**config.mk**
```make
export PLATFORM = ihp-sg13g2
export DESIGN_NAME = uart_rx_ctrl
export DESIGN_NICKNAME = d
export VERILOG_FILES = /design/src/rtl/uart_rx_ctrl.sv
export SDC_FILE = /design/constraint.sdc
export NUM_CORES = 1
export LEC_CHECK = 0
export BUFFER_PORTS_ARGS = -buffer_cell sg13g2_buf_4
export CORE_AREA = 20 20 117 120
export CTS_CLUSTER_DIAMETER = 40
export DETAILED_ROUTE_END_ITERATION = 12
export DIE_AREA = 0 0 137 140
export PLACE_DENSITY = 0.77
export SLEW_MARGIN = 20
export SYNTH_ARGS = -nofsm -noshare
export SYNTH_HDL_FRONTEND = slang
export SYNTH_SLANG_ARGS = --single-unit
```
**constraint.sdc**
```tcl
create_clock -name clk -period 1.2 [get_ports clk]
set_input_delay 0.18 -clock clk [delete_from_list [all_inputs] [get_ports clk]]
set_output_delay 0.18 -clock clk [all_outputs]
set_load 0.005 [all_outputs]
```
**src/rtl/uart_rx_ctrl.sv**
```systemverilog
// rtl/uart_rx_ctrl.sv - receive-side controller: graceful receiver enable, byte FIFO, overrun and idle events
//
// Purpose: holds the UART receiver in reset while disabled and releases or
// re-asserts that reset without cutting a frame in half. Completed bytes are
// captured on rxDone into a small FIFO drained through a valid/ready handshake.
//
// Ports:
//   clk, rst            clock, synchronous active-high reset
//   rxEnable            level request to run the receiver
//   flush               pulse, empties the FIFO
//   rxLine              serial line as seen by the receiver
//   rxDone, rxByte      receiver done pulse and received byte
//   rxRst               registered reset to the receiver (1 while OFF)
//   outData, outValid   FIFO head byte (0 when empty) and non-empty flag
//   outReady            consumer accept
//   count               FIFO occupancy, 0..FIFO_DEPTH
//   overrun             sticky drop flag, cleared by clearOverrun
//   idleFlag            one-cycle pulse when the line goes idle after data
module uart_rx_ctrl #(
  parameter int FIFO_DEPTH  = 4,
  parameter int IDLE_CYCLES = 20,
  parameter int FRAME_IDLE  = 10
) (
  input  logic                        clk,
  input  logic                        rst,
  input  logic                        rxEnable,
  input  logic                        flush,
  input  logic                        rxLine,
  input  logic                        rxDone,
  input  logic [7:0]                  rxByte,
  output logic                        rxRst,
  output logic [7:0]                  outData,
  output logic                        outValid,
  input  logic                        outReady,
  output logic [$clog2(FIFO_DEPTH):0] count,
  output logic                        overrun,
  input  logic                        clearOverrun,
  output logic                        idleFlag
);

  localparam int AW = $clog2(FIFO_DEPTH);
  localparam int IW = $clog2(IDLE_CYCLES + 1);
  localparam int FW = $clog2(FRAME_IDLE + 1);
  localparam logic [AW:0]   FULL_CNT  = (AW + 1)'(FIFO_DEPTH);
  localparam logic [IW-1:0] IDLE_MAX  = IW'(IDLE_CYCLES);
  localparam logic [FW-1:0] FRAME_MAX = FW'(FRAME_IDLE);

  typedef enum logic [1:0] {S_OFF, S_RUN, S_STOP} state_t;

  state_t        state_q;
  logic          rx_rst_q;
  logic [7:0]    mem_q [FIFO_DEPTH];
  logic [AW-1:0] wr_ptr_q, rd_ptr_q;
  logic [AW:0]   count_q;
  logic          overrun_q;
  logic [IW-1:0] idle_q;
  logic          armed_q;
  logic          idle_flag_q;
  logic [FW-1:0] fidle_q, fidle_d;

  logic push_req, empty, full, pop, push, drop, stop_exit;

  assign push_req = rxDone & (state_q != S_OFF);
  assign empty    = (count_q == '0);
  assign full     = (count_q == FULL_CNT);
  assign pop      = ~empty & outReady & ~flush;
  // A pop in the same cycle frees the slot, so a full FIFO still accepts.
  assign push     = push_req & ~flush & (~full | pop);
  assign drop     = push_req & ~flush & full & ~pop;

  // Frame-idle run length; held at 0 outside STOPPING so entry starts clean.
  always_comb begin
    fidle_d = '0;
    if (state_q == S_STOP && rxLine) begin
      fidle_d = (fidle_q == FRAME_MAX) ? fidle_q : fidle_q + 1'b1;
    end
  end

  // Exit fires on the edge where the run length reaches FRAME_IDLE.
  assign stop_exit = rxDone | (fidle_d == FRAME_MAX);

  always_ff @(posedge clk) begin
    if (rst) begin
      state_q  <= S_OFF;
      rx_rst_q <= 1'b1;
      fidle_q  <= '0;
    end else begin
      fidle_q <= fidle_d;
      case (state_q)
        S_OFF: begin
          if (rxEnable) begin
            state_q  <= S_RUN;
            rx_rst_q <= 1'b0;
          end
        end
        S_RUN: begin
          if (!rxEnable) state_q <= S_STOP;
        end
        S_STOP: begin
          if (rxEnable) begin
            state_q <= S_RUN;
          end else if (stop_exit) begin
            state_q  <= S_OFF;
            rx_rst_q <= 1'b1;
          end
        end
        default: begin
          state_q  <= S_OFF;
          rx_rst_q <= 1'b1;
        end
      endcase
    end
  end

  always_ff @(posedge clk) begin
    if (push) mem_q[wr_ptr_q] <= rxByte;
  end

  always_ff @(posedge clk) begin
    if (rst) begin
      wr_ptr_q <= '0;
      rd_ptr_q <= '0;
      count_q  <= '0;
    end else if (flush) begin
      wr_ptr_q <= '0;
      rd_ptr_q <= '0;
      count_q  <= '0;
    end else begin
      if (push) wr_ptr_q <= wr_ptr_q + 1'b1;
      if (pop)  rd_ptr_q <= rd_ptr_q + 1'b1;
      if (push && !pop)      count_q <= count_q + 1'b1;
      else if (pop && !push) count_q <= count_q - 1'b1;
    end
  end

  always_ff @(posedge clk) begin
    if (rst)               overrun_q <= 1'b0;
    else if (drop)         overrun_q <= 1'b1;
    else if (clearOverrun) overrun_q <= 1'b0;
  end

  always_ff @(posedge clk) begin
    if (rst) begin
      idle_q      <= '0;
      armed_q     <= 1'b0;
      idle_flag_q <= 1'b0;
    end else begin
      idle_flag_q <= 1'b0;
      if (state_q == S_RUN) begin
        if (push_req) begin
          idle_q  <= '0;
          armed_q <= 1'b1;
        end else begin
          if (armed_q && idle_q == IDLE_MAX) begin
            idle_flag_q <= 1'b1;
            armed_q     <= 1'b0;
          end
          if (!rxLine)                idle_q <= '0;
          else if (idle_q != IDLE_MAX) idle_q <= idle_q + 1'b1;
        end
      end else begin
        idle_q  <= '0;
        armed_q <= 1'b0;
      end
    end
  end

  assign rxRst    = rx_rst_q;
  assign outValid = ~empty;
  assign outData  = empty ? 8'h00 : mem_q[rd_ptr_q];
  assign count    = count_q;
  assign overrun  = overrun_q;
  assign idleFlag = idle_flag_q;

endmodule

```
; ---- Yosys cells after proc, flatten, opt, wreduce, memory -nomap -nowiden
; Memories as Yosys holds them, arrays and structs flattened. A register that Yosys moved wholly into a read port is not among the register bits.
; Index checks and enable logic that the tools add are counted.
[word_totals]
regBits = 22
ramBits = 32
in_bits = 16
output_inout_bits = 15
wordCells = 85
memories = 1
[mem_list]
columns = name, depth, word_bits, read_ports, rd_clocked_by_memory_dff, wr, line
row1 = mem_q, 4, 8, 1, 1, 1, 52  ; logic [7:0] mem_q [FIFO_DEPTH];
[op_classes]
addsub = 6
n_eq_ne = 12
mux = 23
bitwise = 15
reduce_logical = 18
[op_table]
columns = cell, count
row1 = $mux W2, 6
row2 = $mux W1, 10
row3 = $eq A4 B4 Y1 const B, 2
row4 = $mux W4, 2
row5 = $mux W8, 1
row6 = $ne A2 B2 Y1 const B, 4
row7 = $reduce_bool A2 Y1, 4
row8 = $and A1 B1 Y1, 7
row9 = $mux W3, 2
row10 = $not A1 Y1, 6
row11 = $pmux W2 S3, 1
row12 = $add A5 B1 Y5 const B, 1
row13 = $eq A5 B5 Y1 const B, 1
row14 = $ne A5 B5 Y1 const B, 1
row15 = $add A2 B1 Y2 const B, 2
row16 = $add A4 B1 Y4 const B, 1
row17 = $logic_and A1 B1 Y1, 4
row18 = $reduce_and A4 Y1, 1
row19 = $reduce_or A2 Y1, 2
row20 = $reduce_or A4 Y1, 1
row21 = $add A3 B1 Y3 const B, 1
row22 = $eq A3 B3 Y1 const B, 1
row23 = $logic_not A3 Y1, 1
row24 = $ne A3 B3 Y1 const B, 1
row25 = other kinds (9), 11

; ---- Depth between registers and ports, before layout
; Gate-level depths: netlist (run 1).
[logic_depth]
word_depth = 10
mapped_depth = 5
ltp_nobuf = 4

; ---- Least setup slack after synthesis (run 1)
; OpenSTA, ideal clock, no wires.
[synth_path]
path_type = register to register
start = register state_q[1]
end = memory mem_q[0][0]
setup_ns = 0.122
arrival_ns = 0.982
required_time_ns = 1.078
slack_ns = 0.096
path_stages_with_launch = 5
path_buffers = 0
synth_period_minus_slack_ns = 1.104
cell_sequence = dfrbpq_1 > o21ai_1 > or2_1 > nor4_2 > mux2_1
[synth_via]
elab_chain_cells = 6
[synth_rtl]
columns = element, line
row1 = start: declaration, 50  ; state_t state_q;
row2 = start signal: assignment, 84  ; state_q <= S_OFF;
row3 = start signal: assignment, 92  ; state_q <= S_RUN;
row4 = start signal: assignment, 97  ; if (!rxEnable) state_q <= S_STOP;
row5 = $reduce_bool A2 Y1, 63  ; assign push_req = rxDone & (state_q != S_OFF);
row6 = $and A1 B1 Y1, 63
row7 = $and A1 B1 Y1 (2 in a row), 68  ; assign push = push_req & ~flush & (~full | pop);
row8 = $mux W1, 116  ; if (push) mem_q[wr_ptr_q] <= rxByte;
row9 = $mux W1 (implied by the code), 116
row10 = end: declaration, 52
; No other way between the ends.

; ---- Worst setup path in the final report (run 1)
[layout_path]
start = register state_q[0]
end = memory mem_q[1][0]
; Same word-level chain as after synthesis.

==> results_dict.tcl, run 1 <==
set metrics [dict create \
    fill_cells 445 \
    setup_viol 0 \
    grt.total_usage 0.0530 \
    nWellTaps 0 \
    ant_nets 0 \
    slew_headroom 0.919 \
    dr_wl_metal3_microns 3220 \
    startpoint "state_q[0]" \
    drive_above_1_share 0.168 \
    total_power_w 0.00353 \
    hold_depth 2 \
    combPwrFrac 0.067 \
    grt_pass1_vias 1843 \
    crit_slowest_cell "dfrbpq_2" \
    seq_area_frac_synth 0.573 \
    clk_pin_slew_worst_paths_ns 0.05 \
    drv_slew 0 \
    grt_max_degree 9 \
    first_iter_violations 106 \
    drt-metal2-wl_microns 3770 \
    required_ns 1.32 \
    worst_r2r_path_depth 6 \
    gp_congestion 0.510 \
    path_depth 6 \
    synth_flop_cell "dfrbpq_1" \
    cts_hold_buf 0 \
    dp_hpwl_microns 5440 \
    top_layer_used "Metal4" \
    hold_path.class "primary input to flip-flop" \
    cp_max_fo 8 \
    postLayoutCellArea_sq_um 5910 \
    end_kind "flip-flop" \
    instances_no_fill 321 \
    finalCritPeriodShare 0.939 \
    p_leak_nw 234 \
    grt_antenna_before_repair 0 \
    cpPeakStageDelay_ns 0.21 \
    vdd_drop_max_mv 7.77 \
    area_growth_pct 23.4 \
    reg2reg_from "state_q[0]" \
    place_inst 308 \
    ys_types 30 \
    pre_cts_ws_ns 0.0437 \
    wl_metal4_microns 58 \
    critical-path-top-delay-family "simple AND/OR/NAND/NOR gates" \
    dieWidth_microns 137 \
    num_vias 1735 \
    dpl_cell_area_sq_um 5720 \
    maxCapViolCount 0 \
    seqPwrFrac 0.753 \
    ys_ff_latch 56 \
    wl_per_cell_microns 22.0 \
    setup_ws_ns 0.0733 \
    path_cells "o21ai_1 > buf_1 > nor2_1 > nand4_1 > buf_8 > mux2_1" \
    clock_sinks 56 \
    critical_path_buf_inv_count 2 \
    fin_skew_ns 0.00325 \
    max_freq_ghz 0.888 \
    internal_power_w 0.00305 \
    dieArea_sq_um 19200 \
    fp.coreArea_sq_um 9120 \
    root_buffer "buf_4" \
    ios 31 \
    cts_tree "built" \
    arrival_ns 1.24 \
    worstHoldStart "rst" \
    grt-ovfl-total 0 \
    drv_fanout 0 \
    synth-warning-count 1 \
    start_kind "flip-flop" \
    drt_wl_total_microns 7050 \
    die_h_microns 140 \
    path_class "flip-flop to flip-flop" \
    outcome "completed" \
    cts.htree.levels 3 \
    period_minus_slack_ns 1.13 \
    p_clk_frac 0.180 \
    syn_area_per_cell_sq_um 22.2 \
    power.switching_w 0.000480 \
    cts_inserted_buffers 9 \
    clock_latency_ns 0.23 \
    clk_path_buf_depth 2 \
    rows 25 \
    swShare 0.136 \
    nNetsFinal 339 \
    io_buffers 30 \
    netlist_area_sq_um 4790 \
    power.density_nw_per_um2 598 \
    grt_pass1_wl_microns 11400 \
    drt-pass1-iter-count 4 \
    drc_errors 0 \
    vias_per_cell 5.40 \
    syn_inst 216 \
    antenna_cells 0 \
    worst_pin_slew_ns 0.204 \
    initial_utilization 0.525 \
    hold_violations 0 \
]
## final cells by class
cell class / instances / area, sq um / share of cell area
Sequential cell: 56 / 2750 / 0.466
Clock buffer: 9 / 131 / 0.0221
Inverter: 8 / 43.5 / 0.00737
Multi-Input combinational cell: 143 / 1930 / 0.327
Tie cell: 56 / 406 / 0.0688
Timing Repair Buffer: 49 / 642 / 0.109
## power by group through the flow
stage / clock network, W / logic (W) / registers (W)
3_5_place_dp: 0 / 0.000231 / 0.00269
2_1_floorplan: 0 / 0.000155 / 0.00268
4_1_cts: 0.000664 / 0.000232 / 0.00266
6_report: 0.000636 / 0.000237 / 0.00266
5_1_grt: 0.000729 / 0.000259 / 0.00266
3_3_place_gp: 0 / 0.000227 / 0.00269
## synth_stat cells (3+ instances only)
| cell | count | area [sq um] |
|---|---|---|
| xor2_1 | 5 | 72.6 |
| or2_1 | 3 | 27.2 |
| buf_1 | 7 | 50.8 |
| nor2_1 | 17 | 123 |
| and2_1 | 10 | 90.7 |
| nand2_1 | 7 | 50.8 |
| nor2b_1 | 3 | 27.2 |
| mux2_1 | 33 | 599 |
| a21oi_1 | 5 | 45.4 |
| and4_1 | 3 | 43.5 |
| xnor2_1 | 4 | 58.1 |
| nor3_1 | 7 | 63.5 |
| nand3_1 | 4 | 36.3 |
| mux4_1 | 8 | 305 |
| o21ai_1 | 7 | 63.5 |
| nand2b_1 | 6 | 54.4 |
| dfrbpq_1 | 56 | 2740 |
| inv_1 | 8 | 43.5 |
| nand4_1 | 6 | 65.3 |
## cells by family (layout without fill, tap and decap cells)
group,after synthesis,in the layout,synth area share
compound gates,15,15,0.0303
xor+xnor,9,9,0.0273
buf+inv,16,66,0.0216
flops,56,56,0.573
mux,41,41,0.189
other cells,1,56,0.00152
simple gates,78,78,0.157
## final timing paths
check	slack [ns]	endpoint
hold / removal	0.10	overrun
setup reg to reg	0.07	mem_q[1][0]
hold reg to reg	0.28	idleFlag
setup / recovery	0.07	mem_q[1][0]
## per-layer routing
metal	vias to the layer above	global-route usage
Metal1	974	-
Metal2	741	0.132
Metal3	20	0.0862
Metal4	0	0
Metal5	-	0
## sequential cells by signal, indices dropped and copies added (netlist names), named ones only
name      cells
rxRst         1
idleFlag      1
rd_ptr_q      2
mem_q        32
fidle_q       4
wr_ptr_q      2
state_q       2
idle_q        5
overrun       1
armed_q       1
count         3
## what timing repair did
| item | in CTS | in global routing |
|---|---|---|
| pin swaps | 0 | 3 |
| endpoints found under the setup margin | 7 | 9 |
| setup buffers | 0 | 4 |
| gates resized for setup | 2 | 7 |
| cloned | 0 | 0 |
## worst register-to-register path, delay by kind of cell, from the launching register on
family	cells	stage delay (ns)
AO/OA/AOI/OAI	1	0.10
buffers and inverters	2	0.25
flip-flops	1	0.21
multiplexers	1	0.13
AND/OR/NAND/NOR	2	0.31
## layout by cell type (no fill, tap or decap), types with 3 or more instances in the layout
cell / Yosys / final
tiehi: 1 / 56
nand4_1: 6 / 6
buf_8: 0 / 3
nor2b_1: 3 / 3
buf_1: 7 / 11
dfrbpq_1: 56 / 52
nor3_1: 7 / 7
o21ai_1: 7 / 7
buf_2: 1 / 3
xor2_1: 5 / 5
dfrbpq_2: 0 / 4
inv_1: 8 / 8
or2_1: 3 / 3
xnor2_1: 4 / 4
mux4_1: 8 / 8
nand2_1: 7 / 7
and2_1: 10 / 10
nand2b_1: 6 / 6
buf_4: 0 / 41
a21oi_1: 5 / 5
and4_1: 3 / 3
mux2_1: 33 / 33
nand3_1: 4 / 4
nor2_1: 17 / 17
## stage by stage
| stage | TNS [ns] | util | hold WS, ns |
|---|---|---|---|
| detailed placement | 0 | 0.627 | 0.272 |
| finish | 0 | 0.648 | 0.100 |
| CTS | 0 | 0.643 | 0.0918 |
| global placement | 0 | 0.627 | 0.273 |
| global route | -0.00101 | 0.648 | 0.0769 |
| floorplan | 0 | - | 0.236 |
Power figures use the tool's default switching activity.
==> inputs of run 2 (changes only) <==
--- a/config.mk
+++ b/config.mk
@@ -5,12 +5,13 @@
 export SDC_FILE = /design/constraint.sdc
 export NUM_CORES = 1
 export LEC_CHECK = 0
+export ABC_AREA = 1
 export BUFFER_PORTS_ARGS = -buffer_cell sg13g2_buf_4
-export CORE_AREA = 20 20 117 120
+export CORE_AREA = 20 20 119 122
 export CTS_CLUSTER_DIAMETER = 40
 export DETAILED_ROUTE_END_ITERATION = 12
-export DIE_AREA = 0 0 137 140
-export PLACE_DENSITY = 0.77
+export DIE_AREA = 0 0 139 142
+export PLACE_DENSITY_LB_ADDON = 0.08
 export SLEW_MARGIN = 20
 export SYNTH_ARGS = -nofsm -noshare
 export SYNTH_HDL_FRONTEND = slang
==> results_dict.tcl, run 2 <==
set metrics [dict create \
    maxCapViolCount 0 \
    hold_depth 2 \
    cts_tree "built" \
    grt_pass1_wl_microns 12700 \
    antenna_cells 0 \
    seq_area_frac_synth 0.554 \
    drt-metal2-wl_microns 4560 \
    root_buffer "buf_4" \
    nWellTaps 0 \
    ys_types 25 \
    clock_latency_ns 0.24 \
    largest_reg_flops 32 \
    synth-compound-area-share 0.163 \
    ios 31 \
    drt-pass1-iter-count 4 \
    post-synth-top-count-cell "dfrbpq_1" \
    top_layer_used "Metal4" \
    r2r_slack_ns 0.03 \
    reg2reg_from "count[1]" \
    period_minus_slack_ns 1.17 \
    first_iter_violations 83 \
    dp_hpwl_microns 6150 \
    num_vias 2254 \
    nNetsFinal 452 \
    dieArea_sq_um 19700 \
    final_common_cell "tiehi" \
    worstHoldStart "rst" \
    r2r_end "mem_q[3][3]" \
    reg.largest.list "mem_q: 32 flops, idle_q: 5 flops, fidle_q: 4 flops" \
    clock_sinks 56 \
    dr_wl_metal3_microns 3430 \
    end_kind "primary output" \
    fp.coreArea_sq_um 9670 \
    area_growth_pct 25.2 \
    setup_viol 0 \
    synth_area_leaders "dfrbpq_1 55%, o21ai_1 9.5%, nand2_1 7.5%" \
    multi_input_comb_area_sq_um 1840 \
    synth_top_area_cell "dfrbpq_1" \
    hold_path.class "primary input to flip-flop" \
    die_h_microns 142 \
    yosys.area_share.simple 0.185 \
    regMostFlops "mem_q" \
    synth_flop_cell "dfrbpq_1" \
    outcome "completed" \
    start_kind "flip-flop" \
    vias_per_cell 5.19 \
    dieWidth_microns 139 \
    grt_antenna_before_repair 0 \
    regArea_sq_um 2750 \
    place_inst 413 \
    drv_slew 0 \
    cts.htree.levels 3 \
    vdd_drop_max_mv 4.39 \
    ant_nets 0 \
    setup_tns_ns 0 \
    ys_top_cells_by_count "56 x dfrbpq_1, 52 x o21ai_1, 51 x nand2_1, 46 x inv_1, 24 x a21oi_1" \
    grt_pass1_vias 2254 \
    postLayoutCellArea_sq_um 6190 \
    holdPathEnd "state_q[0]" \
    max_freq_ghz 0.852 \
    cp_max_fo 8 \
    netlist_area_sq_um 4950 \
    required_ns 1.02 \
    dpl_cell_area_sq_um 5840 \
    synth_top_area_frac 0.554 \
    power.density_nw_per_um2 568 \
    fin_skew_ns 0.00444 \
    grt_max_degree 9 \
    wl_per_cell_microns 18.8 \
    cts_inserted_buffers 9 \
    drt_wl_total_microns 8170 \
    grt-ovfl-total 0 \
    drive_above_1_share 0.184 \
    clk_path_buf_depth 2 \
    syn_inst 317 \
    initial_utilization 0.512 \
    synthMuxAreaShare 0 \
    synth_xor_area_frac 0.0176 \
    ys_ff_latch 56 \
    rsz0062_at_grt "yes" \
    worst_pin_slew_ns 0.168 \
    gp_congestion 0.499 \
    synth-warning-count 1 \
    drv_fanout 0 \
    layout_common_cells "56 x tiehi, 52 x o21ai_1, 51 x dfrbpq_1, 46 x nand2_1, 44 x inv_1" \
    hold_violations 0 \
    instances_no_fill 434 \
    p_leak_nw 247 \
    grt.total_usage 0.0568 \
    slew_headroom 0.933 \
    finalCritPeriodShare 0.978 \
    io_buffers 30 \
    worst_r2r_path_depth 9 \
    synth_comb_area_leader "simple AND/OR/NAND/NOR gates" \
    fill_cells 517 \
    clk_pin_slew_worst_paths_ns 0.05 \
    rows 26 \
    syn_area_per_cell_sq_um 15.6 \
    wl_metal4_microns 180 \
    fin_util 0.640 \
    arrival_ns 0.99 \
    drc_errors 0 \
    path_class "flip-flop to primary output" \
]
-- run 2: metal layers --
metal	vias up	global-route usage
Metal1	1249	-
Metal2	969	0.148
Metal3	36	0.0878
Metal4	0	0
Metal5	-	0
-- run 2: worst max path at each step --
stage | from | to | slack [ns]
finish | flip-flop | outData[3] | 0.03
global route | flip-flop | outData[3] | -0.08
CTS | flip-flop | outData[1] | 0.005
detailed placement | count[2] | mem_q[1][3] | 0.03
global placement | count[2] | mem_q[1][0] | 0.05
floorplan | state_q[1] | mem_q[3][6] | 0.13
-- run 2: layout make-up --
cell class / count / share of cell area
sequential: 56 / 0.444
clock buffer: 9 / 0.0211
multi-input combinational: 202 / 0.298
timing repair buffer: 65 / 0.130
tie: 56 / 0.0656
inverter: 46 / 0.0410
-- run 2: cells by family (layout without fill, tap and decap cells) --
logic type	after synthesis	in the layout
xor+xnor	6	6
simple gates	111	111
buf+inv	58	120
other cells	1	56
flops	56	56
compound gates	85	85
-- run 2: timing repair --
| item | in CTS | in global routing |
|---|---|---|
| hold buffers | 0 | 0 |
| cloned | 0 | 0 |
| gates resized for setup | 3 | 26 |
| setup buffers | 1 | 11 |
| hold endpoints to repair | 0 | 0 |
| endpoints found under the setup margin | 8 | 43 |
| pin swaps | 1 | 12 |
-- run 2: per-stage QoR --
stage | setup slack [ns] | hold WS [ns] | total power (W)
after global placement | 0.0506 | 0.268 | 0.00288
after global routing | -0.0833 | 0.0706 | 0.00364
after CTS | 0.00524 | 0.0820 | 0.00353
final | 0.0265 | 0.0955 | 0.00352
after floorplan | 0.134 | 0.233 | 0.00280
after detailed placement | 0.0345 | 0.266 | 0.00289
-- run 2: critical path, cell delays in order, from the launching register on --
cell      delay (ns)
dfrbpq_2        0.21
buf_8           0.09
buf_8           0.08
a21oi_2         0.07
o21ai_1         0.08
a21oi_1         0.12
buf_4           0.12
-- run 2: where the power goes --
part	internal [W]	switching [W]
combinational	0.000100	0.000130
clock	0.000277	0.000376
sequential	0.00260	0.0000383
total	0.00297	0.000544
==> inputs of run 3 (changes only) <==
--- a/config.mk
+++ b/config.mk
@@ -11,6 +11,7 @@
 export CTS_CLUSTER_DIAMETER = 40
 export DETAILED_ROUTE_END_ITERATION = 12
 export DIE_AREA = 0 0 139 142
+export GPL_TIMING_DRIVEN = 0
 export PLACE_DENSITY_LB_ADDON = 0.08
 export SLEW_MARGIN = 20
 export SYNTH_ARGS = -nofsm -noshare
==> results_dict.tcl, run 3 (synthesis results as in run 2) <==
set metrics [dict create \
    fin_skew_ns 0.00698 \
    wl_per_cell_microns 20.6 \
    hold_path.class "primary input to flip-flop" \
    maxCapViolCount 0 \
    arrival_ns 1.03 \
    start_kind "flip-flop" \
    critical_path_buf_inv_count 3 \
    power.density_nw_per_um2 543 \
    postLayoutCellArea_sq_um 6520 \
    drt-pass1-iter-count 4 \
    total_power_w 0.00355 \
    fill_cells 501 \
    drt_wl_total_microns 9070 \
    r2r_end "mem_q[1][2]" \
    root_buffer "buf_4" \
    grt-ovfl-total 0 \
    rsz0062_at_grt "yes" \
    dieWidth_microns 139 \
    wl_metal4_microns 548 \
    grt.total_usage 0.0640 \
    nWellTaps 0 \
    setup_viol 1 \
    max_freq_ghz 0.827 \
    drt-metal2-wl_microns 4840 \
    required_ns 1.02 \
    drc_errors 0 \
    path_class "flip-flop to primary output" \
    ios 31 \
    die_h_microns 142 \
    critPathCapture "outData[4]" \
    dr_wl_metal3_microns 3680 \
    period_minus_slack_ns 1.21 \
    worst_r2r_path_depth 10 \
    cpMostUsedCell "buf_4" \
    p_leak_nw 235 \
    layout_common_cells "56 x tiehi, 52 x o21ai_1, 49 x dfrbpq_1, 48 x nand2_1, 45 x inv_1" \
    dpl_cell_area_sq_um 5840 \
    dp_hpwl_microns 6460 \
    vias_per_cell 5.29 \
    cts_hold_buf 0 \
    final_common_cell "tiehi" \
    clock_latency_ns 0.23 \
    reg.largest.list "mem_q: 32 flops, idle_q: 5 flops, fidle_q: 4 flops" \
    dieArea_sq_um 19700 \
    grt_pass1_vias 2328 \
    place_inst 410 \
    initial_utilization 0.512 \
    io_buffers 30 \
    clk_pin_slew_worst_paths_ns 0.05 \
    worst_pin_slew_ns 0.221 \
    crit_slowest_cell "dfrbpq_2" \
    nNetsFinal 458 \
    violations "negative setup slack" \
    reg2reg_from "count[1]" \
    drv_slew 0 \
    grt_max_degree 9 \
    regMostFlops "mem_q" \
    cts.htree.levels 3 \
    hold_violations 0 \
    cts_tree "built" \
    outcome "complete, but fails checks" \
    grt_pass1_wl_microns 14200 \
    vdd_drop_max_mv 6.17 \
    antenna_cells 0 \
    end_kind "primary output" \
    num_vias 2326 \
    r2r_slack_ns 0.05 \
    largest_reg_flops 32 \
    first_iter_violations 155 \
    rows 26 \
    hold_slack_ns 0.103 \
    clk_path_buf_depth 2 \
    clock_sinks 56 \
    ant_nets 0 \
    path_depth 6 \
    cpPeakStageDelay_ns 0.22 \
    drive_above_1_share 0.209 \
    cts_inserted_buffers 9 \
    grt_antenna_before_repair 0 \
    slew_headroom 0.912 \
    area_growth_pct 31.9 \
    cp_max_fo 8 \
    drv_fanout 0 \
    gp_congestion 0.500 \
    path_cells "buf_2 > buf_4 > a21oi_1 > o21ai_1 > a21oi_2 > buf_4" \
    finalCritPeriodShare 1.01 \
    fp.coreArea_sq_um 9670 \
    instances_no_fill 440 \
    critical-path-top-delay-family "buffers and inverters" \
    setup_ws_ns -0.00961 \
]
## run 3: changes by cell type in the layout (fill, tap and decap cells not counted), sizes merged
cell  previous run  this run
buf             74        80
## run 3: worst min path at each step
stage	start	endpoint	slack (ns)	cells past startpoint
global route	rst	overrun	0.08	2
global placement	idle_q[0]	idle_q[0]	0.26	1
detailed placement	idle_q[0]	idle_q[0]	0.26	1
CTS	rst	overrun	0.09	2
finish	rst	overrun	0.10	2
floorplan	rst	overrun	0.23	1
## run 3: repair_timing
action                                  CTS  global route
cloned                                    0             0
setup buffers                            15             9
endpoints found under the setup margin   39            42
pin swaps                                 7            18
resized for setup                        38            29
## run 3: where the power goes
part           internal [W]  switching, W
logic              0.000108      0.000137
registers           0.00260     0.0000393
clock network      0.000277      0.000386
total               0.00298      0.000563
## run 3: area by class of cell
type,count,area [sq um],share of cell area
buffer,9,160,0.0245
clock buffer,9,131,0.0200
inverter,46,256,0.0392
multi-input combinational,202,1840,0.282
sequential,56,2760,0.422
tie,56,406,0.0623
timing repair buffer,62,974,0.149
## run 3: per-stage QoR
| step | setup TNS (ns) | util | setup WS (ns) |
|---|---|---|---|
| final | -0.00961 | 0.675 | -0.00961 |
| after detailed placement | -7.48 | 0.604 | -0.426 |
| after global routing | -0.879 | 0.675 | -0.0781 |
| after global placement | -2.16 | 0.598 | -0.142 |
| after floorplan | 0 | - | 0.134 |
| after CTS | 0 | 0.643 | 0.00298 |
## run 3: routing by layer
layer	share of wire	vias up	GRT usage
Metal1	-	1266	-
Metal2	0.53	993	0.173
Metal3	0.41	67	0.0939
Metal4	0.060	0	0
Metal5	0	-	0
